===== config.mk =====
export PLATFORM = ihp-sg13g2
export DESIGN_NAME = fetch_stage
export DESIGN_NICKNAME = d
export VERILOG_FILES = /design/src/rtl/fetch_stage.sv
export SDC_FILE = /design/constraint.sdc
export NUM_CORES = 1
export LEC_CHECK = 0
export ABC_AREA = 1
export BUFFER_PORTS_ARGS = -buffer_cell sg13g2_buf_4
export CAP_MARGIN = 15
export CORE_ASPECT_RATIO = 1.5
export CORE_MARGIN = 20
export CORE_UTILIZATION = 48
export CTS_BUF_LIST = sg13g2_buf_2
export DETAILED_ROUTE_END_ITERATION = 8
export HOLD_SLACK_MARGIN = 0.05
export MAX_ROUTING_LAYER = Metal4
export PLACE_DENSITY = 0.91
export SETUP_SLACK_MARGIN = 0.2
export SLEW_MARGIN = 20
export SYNTH_ARGS = -nofsm -noshare
export SYNTH_HDL_FRONTEND = slang
export SYNTH_SLANG_ARGS = --single-unit

===== constraint.sdc =====
create_clock -name clock -period 2.3 [get_ports clock]
set_clock_uncertainty 0.1 [all_clocks]
set_input_delay 0.115 -clock clock [delete_from_list [all_inputs] [get_ports clock]]
set_output_delay 0.115 -clock clock [all_outputs]
set_load 0.02 [all_outputs]

===== src/rtl/fetch_stage.sv =====
// Instruction-fetch stage: program counter, word-addressed instruction memory
// request, and the IF/ID pipeline register with stall and branch-squash handling.
module fetch_stage #(
  parameter logic [31:0] RESET_PC    = 32'h0000_0000,
  parameter int          IMEM_ADDR_W = 8
) (
  input  logic                   clock,
  input  logic                   reset,
  input  logic                   stall,
  input  logic                   branch_taken,
  input  logic [31:0]            branch_target,
  output logic [IMEM_ADDR_W-1:0] imem_addr,
  input  logic [31:0]            imem_data,
  output logic [31:0]            PC,
  output logic [31:0]            IF_ID_Inst,
  output logic [31:0]            IF_ID_PCPlus4,
  output logic                   IF_ID_Valid,
  output logic [31:0]            fetch_count
);

  logic [31:0] pc_plus4;

  assign pc_plus4  = PC + 32'd4;
  assign imem_addr = PC[IMEM_ADDR_W+1:2];

  // A stall outranks a redirect: ID's branch compare is stale while it is held.
  always_ff @(posedge clock) begin
    if (!reset) begin
      PC            <= RESET_PC;
      IF_ID_Inst    <= 32'h0;
      IF_ID_PCPlus4 <= 32'h0;
      IF_ID_Valid   <= 1'b0;
      fetch_count   <= 32'h0;
    end else if (stall) begin
      PC            <= PC;
      IF_ID_Inst    <= IF_ID_Inst;
      IF_ID_PCPlus4 <= IF_ID_PCPlus4;
      IF_ID_Valid   <= IF_ID_Valid;
      fetch_count   <= fetch_count;
    end else if (branch_taken) begin
      PC            <= branch_target & 32'hFFFF_FFFC;
      IF_ID_Inst    <= 32'h0;
      IF_ID_PCPlus4 <= 32'h0;
      IF_ID_Valid   <= 1'b0;
      fetch_count   <= fetch_count;
    end else begin
      PC            <= pc_plus4;
      IF_ID_Inst    <= imem_data;
      IF_ID_PCPlus4 <= pc_plus4;
      IF_ID_Valid   <= 1'b1;
      fetch_count   <= fetch_count + 32'd1;
    end
  end

endmodule


# --- Word level (Yosys, flattened, before mapping) ---
# Cells that the tools add are included.
# Widths: inputs -> output; s select.
word_totals:
  register_bits: 129
op_classes:
  addsub: 2
  mux: 4
  bitwise_logic: 2
  reduce_logical: 1
ops:
  columns: ["cell", "n"]
  rows:
  - ["$mux 32", 3]
  - ["$add 32x1->32 const B", 1]
  - ["$add 32x3->32 const B", 1]
  - ["$not 1->1", 2]
  - ["$reduce_and 2->1", 1]
  - ["$mux 1", 1]

# --- Longest topological paths before layout ---
# Gate-level depths: netlist of run 1.
logic_depth:
  word_depth: 2
  mapped_depth: 27
  depth_no_buf: 25

# --- Worst setup path before layout of run 1 ---
# No wires, ideal clock.
synth_path:
  kind: "input -> register"
  start: "input port branch_taken"
  end: "register fetch_count[31]"
  arrival_time_ns: 2.078
  required_ns: 2.075
  path_slack_ns: -0.004
  path_stages: 27
  path_buffers: 2
  cell_sequence: "buf_4 -> nor2_2 -> buf_8 -> inv_4 -> nor2b_2 -> nand2_2 -> nor2b_2 -> nand2_2 -> nor2b_2 -> nand3_1 -> nor2_2 -> nand3_1 -> nor2b_2 -> nand2_2 -> nor2b_2 -> nand3_1 -> nor2b_2 -> nand2_2 -> nor2b_2 -> nand2_2 -> nor2b_2 -> nand2_2 -> nor2b_2 -> nand2_2 -> nor2b_2 -> nor2_1 -> nor3_2"
synth_lines:
  columns: ["item", "line_no", "rtl"]
  rows:
  - ["start: declaration", "10", "input logic branch_taken,"]
  - ["end signal: assignment", "39", "fetch_count <= fetch_count;"]
  - ["end signal: assignment", "45", "fetch_count <= fetch_count;"]
  - ["end signal: assignment", "51", "fetch_count <= fetch_count + 32'd1;"]
  - ["end: declaration", "18", "output logic [31:0] fetch_count"]

# --- Worst setup path in the final report of run 1 ---
layout_path:
  start: "input port branch_taken"
  end: "register fetch_count[18]"
layout_between:
  elab_chain_len: 2
layout_lines:
  columns: ["item"]
  rows:
  - ["$not 1->1 (no line)"]
  - ["$reduce_and 2->1 (no line)"]
# No other way between the ends.
# A chain may end at the register's enable or synchronous reset.

==> impl_metrics.yaml, run 1 <==
outcome:
  outcome: "complete, but fails checks"
  violations: "max-fanout violations, negative setup slack"
sta:
  drv_fanout: 1
  slew_violations: 0
  worst_slack_ns: -0.260
  fin_crit_sh_pct: 111
  fmax_ghz: 0.391
  hold_viol: 0
  tns_ns: -3.73
  relSlewSlack_pct: 87.8
  rsz0062_at_grt: "yes"
  setup_violations: 34
  timing.final.crit_period_ns: 2.56
  worst_pin_slew_ns: 0.307
clocking:
  clock_sinks: 126
  cts-root-buf: "buf_2"
  clockBufferDepth: 3
  cts_buffers: 49
  clk_pin_slew_worst_paths_ns: 0.06
  cts_max_level: 5
  clock_latency_ns: 0.42
  cts_tree: "built"
flow_run:
  maxCapViolations: 0
placed_design:
  dp_slack_ns: -0.0469
  dp_hpwl_mm: 20.8
  place_area_um2: 14700
  place_congestion: 0.759
  placed_cells: 1020
  io_buffers: 200
floorplan:
  std_cell_rows: 47
  core_um2: 21700
  die_h_um: 224
  dieArea_um2: 36300
  start_util_pct: 49.7
  io_pins: 205
  die_x_um: 162
  taps: 0
setup_path:
  ff2ff_setup_slack_ns: -0.25
  r2r_cells: 26
  slowest_delay_ns: 0.42
  endpoint: "fetch_count[18]"
  r2r-end: "fetch_count[18]"
  startpoint_type: "input port"
  cp_max_fo: 2
  critPathRequiredTime_ns: 2.49
  cp_common_cell: "buf_1"
  end_kind: "flip-flop"
  cpMaxStageDelayCell: "dlygate4sd3_1"
  crit_arrival_ns: 2.75
  startpoint: "branch_taken"
  setup.worst_path.class: "input port to flip-flop"
  r2r_start: "fetch_count[0]"
synthesis:
  yosys_warnings: 1
  ys_types: 26
  synth_top_cell_by_area: "dfrbpq_1"
  synthFlopType: "dfrbpq_1"
  synth_area_um2: 10800
  synth_top_area_share_pct: 57.3
  ys_ff_latch: 126
  syn_inst: 671
  yosysSeqAreaShare_pct: 57.3
  ys_top_cells_by_count: "153 x nor2_1, 126 x dfrbpq_1, 62 x inv_1, 58 x nor3_1, 47 x nand2_1"
  yosys-top-cells-area: "dfrbpq_1 57%, nor2_1 10%, nor3_1 4.9%"
  synth_area_per_cell_um2: 16.1
  yosysMostFrequentCell: "nor2_1"
routing:
  routed_wirelength_mm: 36.9
  ant_nets: 0
  routedWlPerCell_um: 28.3
  post-route-drc-count: 0
  drt_iter0_markers: 479
  routed_via_density: 5.64
  vias: 7351
  drt-pass1-iter-count: 5
global_routing:
  antenna_found_initial: 0
  grt_pass1_wl_mm: 51.3
  grt_overflow: 0
  track_usage_pct: 17.3
  grt_pass1_vias: 6885
  grt_max_degree: 17
cells_and_area:
  nNetsFinal: 1370
  fin_area_um2: 18200
  finalNonFillerCells: 1304
  antennaDiodeCount: 0
  fin_util_pct: 83.9
  syn_to_final_growth_pct: 68.7
  layout-drive-gt1-share_pct: 31.1
hold_path:
  hold_path_startpoint: "branch_target[17]"
  hp-class: "input port to flip-flop"
pwr:
  power_frac_comb_pct: 12.4
  pwr-share-seq_pct: 65.1
  clkPwrFrac_pct: 22.5
  p_sw_share_pct: 20.8
  p_sw_uw: 990
  p_leak_uw: 0.406
  intPower_uw: 3770
  power-per-cell-area_nw_per_um2: 262
  ir_worst_vdd_v: 0.00623
[worst max-delay path, delay by kind of cell]
family,cells,cell delay (ns)
and+or+nand+nor,12,1.00
buffers and inverters,18,1.63
[cell type report]
cell class / instances / area, µm²
Fill cell: 664 / 3480
Clock inverter: 2 / 10.9
Sequential cell: 126 / 6180
Multi-Input combinational cell: 431 / 4230
Timing Repair Buffer: 503 / 5970
Clock buffer: 51 / 463
Tie cell: 128 / 929
Inverter: 63 / 383
[layer usage]
metal   track usage [%]  up-vias  routed length [µm]
Metal5                -        -                   0
Metal4             1.26        0                3840
Metal3             16.4      501               13700
Metal2             34.6     3399               19400
Metal1                -     3451                   -
[stage by stage]
step | hold slack (ns) | total power, µW
3_5_place_dp | 0.196 | 3580
3_3_place_gp | 0.193 | 3570
6_report | 0.163 | 4760
5_1_grt | 0.115 | 4900
4_1_cts | 0.144 | 4640
2_1_floorplan | 0.126 | 3350
[flip-flops by register name, summed over array words and instances, names as in the netlist]
name	flops
fetch_count	32
IF_ID_PCPlus4	31
PC	30
IF_ID_Valid	1
IF_ID_Inst	32
[logic make-up (layout without fill, tap and decap cells)]
family / after synthesis / count (layout) / share of synthesized area [%]
xor+xnor: 2 / 2 / 0.269
other cells: 2 / 128 / 0.135
flops: 126 / 126 / 57.3
compound gates: 110 / 110 / 10.7
buf+inv: 112 / 619 / 6.90
simple gates: 319 / 319 / 24.7
[worst min-delay path by stage]
stage,endpoint,cells after the start
global route,IF_ID_Inst[21],4
detailed placement,PC[21],3
global placement,PC[21],3
finish,PC[17],4
floorplan,PC[13],2
CTS,PC[21],4
[placed cells by master, fill, tap and decap left out, types with 11 or more instances in the layout]
cell,count
a21oi_1,15
a221oi_1,19
a22oi_1,32
buf_1,193
buf_2,78
buf_4,201
dfrbpq_1,121
dlygate4sd3_1,75
inv_1,55
nand2_1,45
nand3_1,15
nor2_1,112
nor2_2,43
nor2b_2,11
nor3_1,30
nor3_2,36
o21ai_1,39
tiehi,126
[what timing repair did]
| item | 4_1_cts | 5_1_grt |
|---|---|---|
| setup buffers | 134 | 22 |
| resized for setup | 27 | 104 |
| setup endpoints to repair | 22 | 46 |
| hold endpoints to repair | 83 | 0 |
| pin swaps | 19 | 48 |
| hold buffers | 75 | 0 |
[power groups by stage]
stage | sequential [µW] | clock [µW] | combinational, µW
2_1_floorplan | 3180 | 0 | 173
3_5_place_dp | 3140 | 0 | 444
5_1_grt | 3100 | 1170 | 632
6_report | 3100 | 1070 | 592
3_3_place_gp | 3140 | 0 | 436
4_1_cts | 3100 | 998 | 542
(Power assumes the default switching activity.)
==> run 2: changes to the inputs <==
--- a/config.mk
+++ b/config.mk
@@ -17,6 +17,7 @@
 export MAX_ROUTING_LAYER = Metal4
 export PLACE_DENSITY = 0.91
 export SETUP_SLACK_MARGIN = 0.2
+export SKIP_LAST_GASP = 1
 export SLEW_MARGIN = 20
 export SYNTH_ARGS = -nofsm -noshare
 export SYNTH_HDL_FRONTEND = slang
==> impl_metrics.yaml, run 2 (same netlist as run 1, synthesis figures left out) <==
cells_and_area:
  layout-drive-gt1-share_pct: 30.6
  antennaDiodeCount: 0
  fillCellCount: 656
  syn_to_final_growth_pct: 68.4
  fin_util_pct: 83.8
  layout_common_cells: "201 x buf_4, 197 x buf_1, 126 x tiehi"
  final_common_cell: "buf_4"
  reg.largest.list: "IF_ID_Inst x32, fetch_count x32, IF_ID_PCPlus4 x31"
  nNetsFinal: 1370
hold_path:
  whs_path_depth: 4
  hp-class: "input port to flip-flop"
setup_path:
  cp_max_fo: 2
  crit_arrival_ns: 2.79
  end_kind: "flip-flop"
  setup.worst_path.class: "input port to flip-flop"
  cp_common_cell: "buf_1"
  worst-path-buf-inv: 18
  r2r_start: "fetch_count[0]"
  ff2ff_setup_slack_ns: -0.29
  worstSetupPathDepth: 30
  startpoint: "branch_taken"
  critPathRequiredTime_ns: 2.48
  slowest_delay_ns: 0.42
  r2r_cells: 26
  cpMaxStageDelayCell: "dlygate4sd3_1"
  cp_top_family: "buffers and inverters"
  endpoint: "fetch_count[18]"
  r2r-end: "fetch_count[18]"
  startpoint_type: "input port"
floorplan:
  start_util_pct: 49.7
  die_h_um: 224
  std_cell_rows: 47
  die_x_um: 162
  dieArea_um2: 36300
  core_um2: 21700
  io_pins: 205
  taps: 0
sta:
  relSlewSlack_pct: 87.5
  setup_violations: 32
  fmax_ghz: 0.383
  worst_slack_ns: -0.311
  hold_viol: 0
  slew_violations: 0
  fin_crit_sh_pct: 114
  drv_fanout: 1
  worst_pin_slew_ns: 0.312
  rsz0062_at_grt: "yes"
  tns_ns: -4.73
  timing.final.crit_period_ns: 2.61
routing:
  vias: 7408
  routed_wirelength_mm: 37.0
  routedWlPerCell_um: 28.4
  drt-pass1-iter-count: 5
  routed_via_density: 5.68
  drt_iter0_markers: 551
  post-route-drc-count: 0
  ant_nets: 0
placed_design:
  dp_slack_ns: -0.0469
  place_congestion: 0.759
  dp_hpwl_mm: 20.8
  io_buffers: 200
clocking:
  clock_latency_ns: 0.43
  clockBufferDepth: 3
  cts_tree: "built"
  cts_buffers: 49
  clock_sinks: 126
  cts_max_level: 5
  clk_pin_slew_worst_paths_ns: 0.06
  cts-root-buf: "buf_2"
outcome:
  outcome: "complete, but fails checks"
  violations: "max-fanout violations, negative setup slack"
global_routing:
  grt_pass1_vias: 6885
  grt_overflow: 0
  use_metal3_pct: 16.4
  track_usage_pct: 17.3
  grt_max_degree: 17
  gr-usage-metal2_pct: 34.6
  grt.busiest_layer: "Metal2"
  antenna_found_initial: 0
  grt_pass1_wl_mm: 51.3
  metal4_usage_pct: 1.26
pwr:
  p_leak_uw: 0.408
  ir_worst_vdd_v: 0.00612
  power-per-cell-area_nw_per_um2: 262
flow_run:
  maxCapViolations: 0
run 2: cell count changes in the layout (fill, tap and decap cells not counted):
cell and delta:
buf_1 +4, buf_2 -4, inv_2 +1, inv_4 -1, nor2_1 +2, nor2_2 -2, nor3_1 +1, nor3_2 -1
run 2: what timing repair did:
| item | in CTS | in global routing |
|---|---|---|
| endpoints found under the setup margin | 22 | 46 |
| gates resized for setup | 27 | 96 |
| hold buffers | 75 | 0 |
| hold endpoints to repair | 83 | 0 |
| pin swaps | 19 | 48 |
| setup buffers | 134 | 22 |
run 2: metrics by stage:
step	hold WS (ns)	cell area, µm²	std cells	power [µW]
3_5_place_dp	0.196	14700	1020	3580
5_1_grt	0.115	18200	1304	4900
6_report	0.166	18200	1304	4760
3_3_place_gp	0.193	14700	1020	3570
4_1_cts	0.144	17500	1282	4640
2_1_floorplan	0.126	11700	797	3350
run 2: final cells by class:
cell class	instances	area (µm²)	share of cell area, %
clock buffers	51	463	2.55
inverters	63	379	2.09
flip-flops and latches	126	6180	34.1
tie cells	128	929	5.12
multi-input cells	431	4220	23.3
clock inverters	2	10.9	0.0600
repair buffers	503	5970	32.9
run 2: how the worst min path moves through the flow:
stage                            from              to
floorplan           branch_target[13]          PC[13]
global placement    branch_target[21]          PC[21]
detailed placement  branch_target[21]          PC[21]
CTS                 branch_target[21]          PC[21]
global route            imem_data[21]  IF_ID_Inst[21]
finish              branch_target[17]          PC[17]
run 2: metal layers:
layer	vias to the layer above	routed length, µm	share of wire, %
Metal2	3433	19300	52
Metal1	3448	-	-
Metal5	-	0	0
Metal3	527	13800	37
Metal4	0	3930	11
run 2: tightest hold or removal path: cells and delay by family:
family / cells / cell delay, ns
buf+inv: 2 / 0.45
simple gates: 1 / 0.04
compound gates: 1 / 0.05
run 2: power breakdown:
part / switching, µW / internal, µW / total [µW]
combinational: 307 / 285 / 592
sequential: 50.0 / 3050 / 3100
clock: 628 / 438 / 1070
total: 985 / 3770 / 4760
==> run 3: changes to the inputs <==
--- a/config.mk
+++ b/config.mk
@@ -15,7 +15,7 @@
 export DETAILED_ROUTE_END_ITERATION = 8
 export HOLD_SLACK_MARGIN = 0.05
 export MAX_ROUTING_LAYER = Metal4
-export PLACE_DENSITY = 0.91
+export PLACE_DENSITY_LB_ADDON = 0.08
 export SETUP_SLACK_MARGIN = 0.2
 export SKIP_LAST_GASP = 1
 export SLEW_MARGIN = 20
==> impl_metrics.yaml, run 3 (same netlist as run 1, synthesis figures left out) <==
setup_path:
  cpMaxStageDelayCell: "dlygate4sd3_1"
  r2r-end: "PC[7]"
  cp_max_fo: 3
  startpoint_type: "input port"
  ff2ff_setup_slack_ns: -0.14
  r2r_start: "PC[5]"
  crit_arrival_ns: 2.65
  setup.worst_path.class: "input port to flip-flop"
  end_kind: "flip-flop"
  slowest_delay_ns: 0.43
  r2r_cells: 28
  cp_common_cell: "buf_1"
  critPathRequiredTime_ns: 2.49
pwr:
  finalPower_uw: 4660
  p_sw_share_pct: 19.2
  p_leak_uw: 0.407
  p_sw_uw: 892
  clkPwrFrac_pct: 21.2
  ir_worst_vdd_v: 0.00553
  pwr-share-seq_pct: 66.6
  power_frac_comb_pct: 12.2
  power-per-cell-area_nw_per_um2: 263
  intPower_uw: 3770
sta:
  setup_violations: 16
  hold_viol: 0
  fmax_ghz: 0.406
  worst_pin_slew_ns: 0.228
  timing.final.crit_period_ns: 2.46
  relSlewSlack_pct: 90.9
  drv_fanout: 1
  worst_slack_ns: -0.164
  fin_crit_sh_pct: 107
  rsz0062_at_grt: "yes"
  slew_violations: 0
outcome:
  outcome: "complete, but fails checks"
  violations: "max-fanout violations, negative setup slack"
floorplan:
  core_um2: 21700
  die_x_um: 162
  dieArea_um2: 36300
  taps: 0
  io_pins: 205
  start_util_pct: 49.7
  std_cell_rows: 47
  die_h_um: 224
hold_path:
  hold_path_startpoint: "branch_target[13]"
  hp-class: "input port to flip-flop"
  whs_path_depth: 4
  holdPathEnd: "PC[13]"
cells_and_area:
  layout-drive-gt1-share_pct: 31.0
  antennaDiodeCount: 0
  finalNonFillerCells: 1266
  layout_common_cells: "202 x buf_4, 169 x buf_1, 126 x tiehi"
  regArea_um2: 6180
  syn_to_final_growth_pct: 64.2
  fillCellCount: 800
  multiInputGateArea_um2: 4210
  nNetsFinal: 1332
  final_common_cell: "buf_4"
  reg.largest.list: "IF_ID_Inst x32, fetch_count x32, IF_ID_PCPlus4 x31"
routing:
  ant_nets: 0
  routedWlPerCell_um: 24.9
  routed_wirelength_mm: 31.5
  drt_iter0_markers: 327
  vias: 6685
  routed_via_density: 5.28
  post-route-drc-count: 0
  drt-pass1-iter-count: 5
global_routing:
  track_usage_pct: 15.6
  grt_max_degree: 17
  antenna_found_initial: 0
  grt.busiest_layer: "Metal2"
  metal4_usage_pct: 0.775
  grt_pass1_wl_mm: 46.8
  use_metal3_pct: 16.0
  gr-usage-metal2_pct: 29.9
  grt_pass1_vias: 6691
  grt_overflow: 0
clocking:
  clockBufferDepth: 3
  cts-root-buf: "buf_2"
  cts_max_level: 5
  cts_tree: "built"
  clock_sinks: 126
  cts_buffers: 49
  clock_latency_ns: 0.42
  clk_pin_slew_worst_paths_ns: 0.05
placed_design:
  dp_hpwl_mm: 21.2
  dp_slack_ns: -0.0693
  placed_cells: 1018
  io_buffers: 200
  place_congestion: 0.790
flow_run:
  maxCapViolations: 0
==> run 3: changes by cell type in the layout (fill, tap and decap cells not counted), moves of 2 or more <==
cell / change
nor3_2: -2
dlygate4sd3_1: -6
inv_4: +3
buf_8: -5
inv_2: -3
nor3_1: +2
buf_1: -28
==> run 3: worst max path at each step <==
stage,slack [ns],end,start,cells after the start
after detailed placement,-0.07,fetch_count[31],stall,26
after global placement,0.06,IF_ID_PCPlus4[31],PC[5],14
after global routing,-0.35,PC[6],PC[4],27
after CTS,-0.02,IF_ID_PCPlus4[31],PC[2],14
after floorplan,-0.004,fetch_count[31],branch_taken,27
final,-0.16,fetch_count[4],stall,33
==> run 3: final cells by class <==
cell class | instances | share of cell area (%)
clock inverter | 2 | 0.0615
inverter | 63 | 2.13
timing repair buffer | 465 | 31.2
tie | 128 | 5.25
multi-input combinational | 431 | 23.8
sequential | 126 | 34.9
clock buffer | 51 | 2.61
==> run 3: worst max-delay path: cells and delay by family <==
| family | cells | cell delay, ns |
|---|---|---|
| buffers and inverters | 26 | 2.05 |
| AND/OR/NAND/NOR | 7 | 0.47 |
==> run 3: routing by layer <==
metal   wire [µm]  share of wire, %  up-vias
Metal3      12800                41      281
Metal1          -                 -     3374
Metal4       1740               5.5        0
Metal5          0                 0        -
Metal2      17000                54     3030
==> run 3: power groups by stage <==
| stage | registers, µW | clock network [µW] | logic, µW |
|---|---|---|---|
| 2_1_floorplan | 3180 | 0 | 173 |
| 3_3_place_gp | 3140 | 0 | 439 |
| 3_5_place_dp | 3140 | 0 | 446 |
| 4_1_cts | 3100 | 991 | 530 |
| 5_1_grt | 3100 | 1110 | 612 |
| 6_report | 3100 | 987 | 570 |
==> run 3: timing repair <==
action                                  4_1_cts  5_1_grt
hold endpoints to repair                     85       13
endpoints found under the setup margin       22       49
gates resized for setup                      12       97
setup buffers                                98       28
pin swaps                                    15       44
hold buffers                                 68        3
==> run 3: stage by stage <==
step	TNS (ns)	util [%]	hold WS [ns]	area, µm²
after floorplan	-0.00359	-	0.126	11700
after global placement	0	68.0	0.188	14700
after detailed placement	-0.146	68.0	0.197	14700
after CTS	-0.0337	78.8	0.148	17100
after global routing	-7.48	81.7	0.113	17700
final	-1.18	81.7	0.168	17700
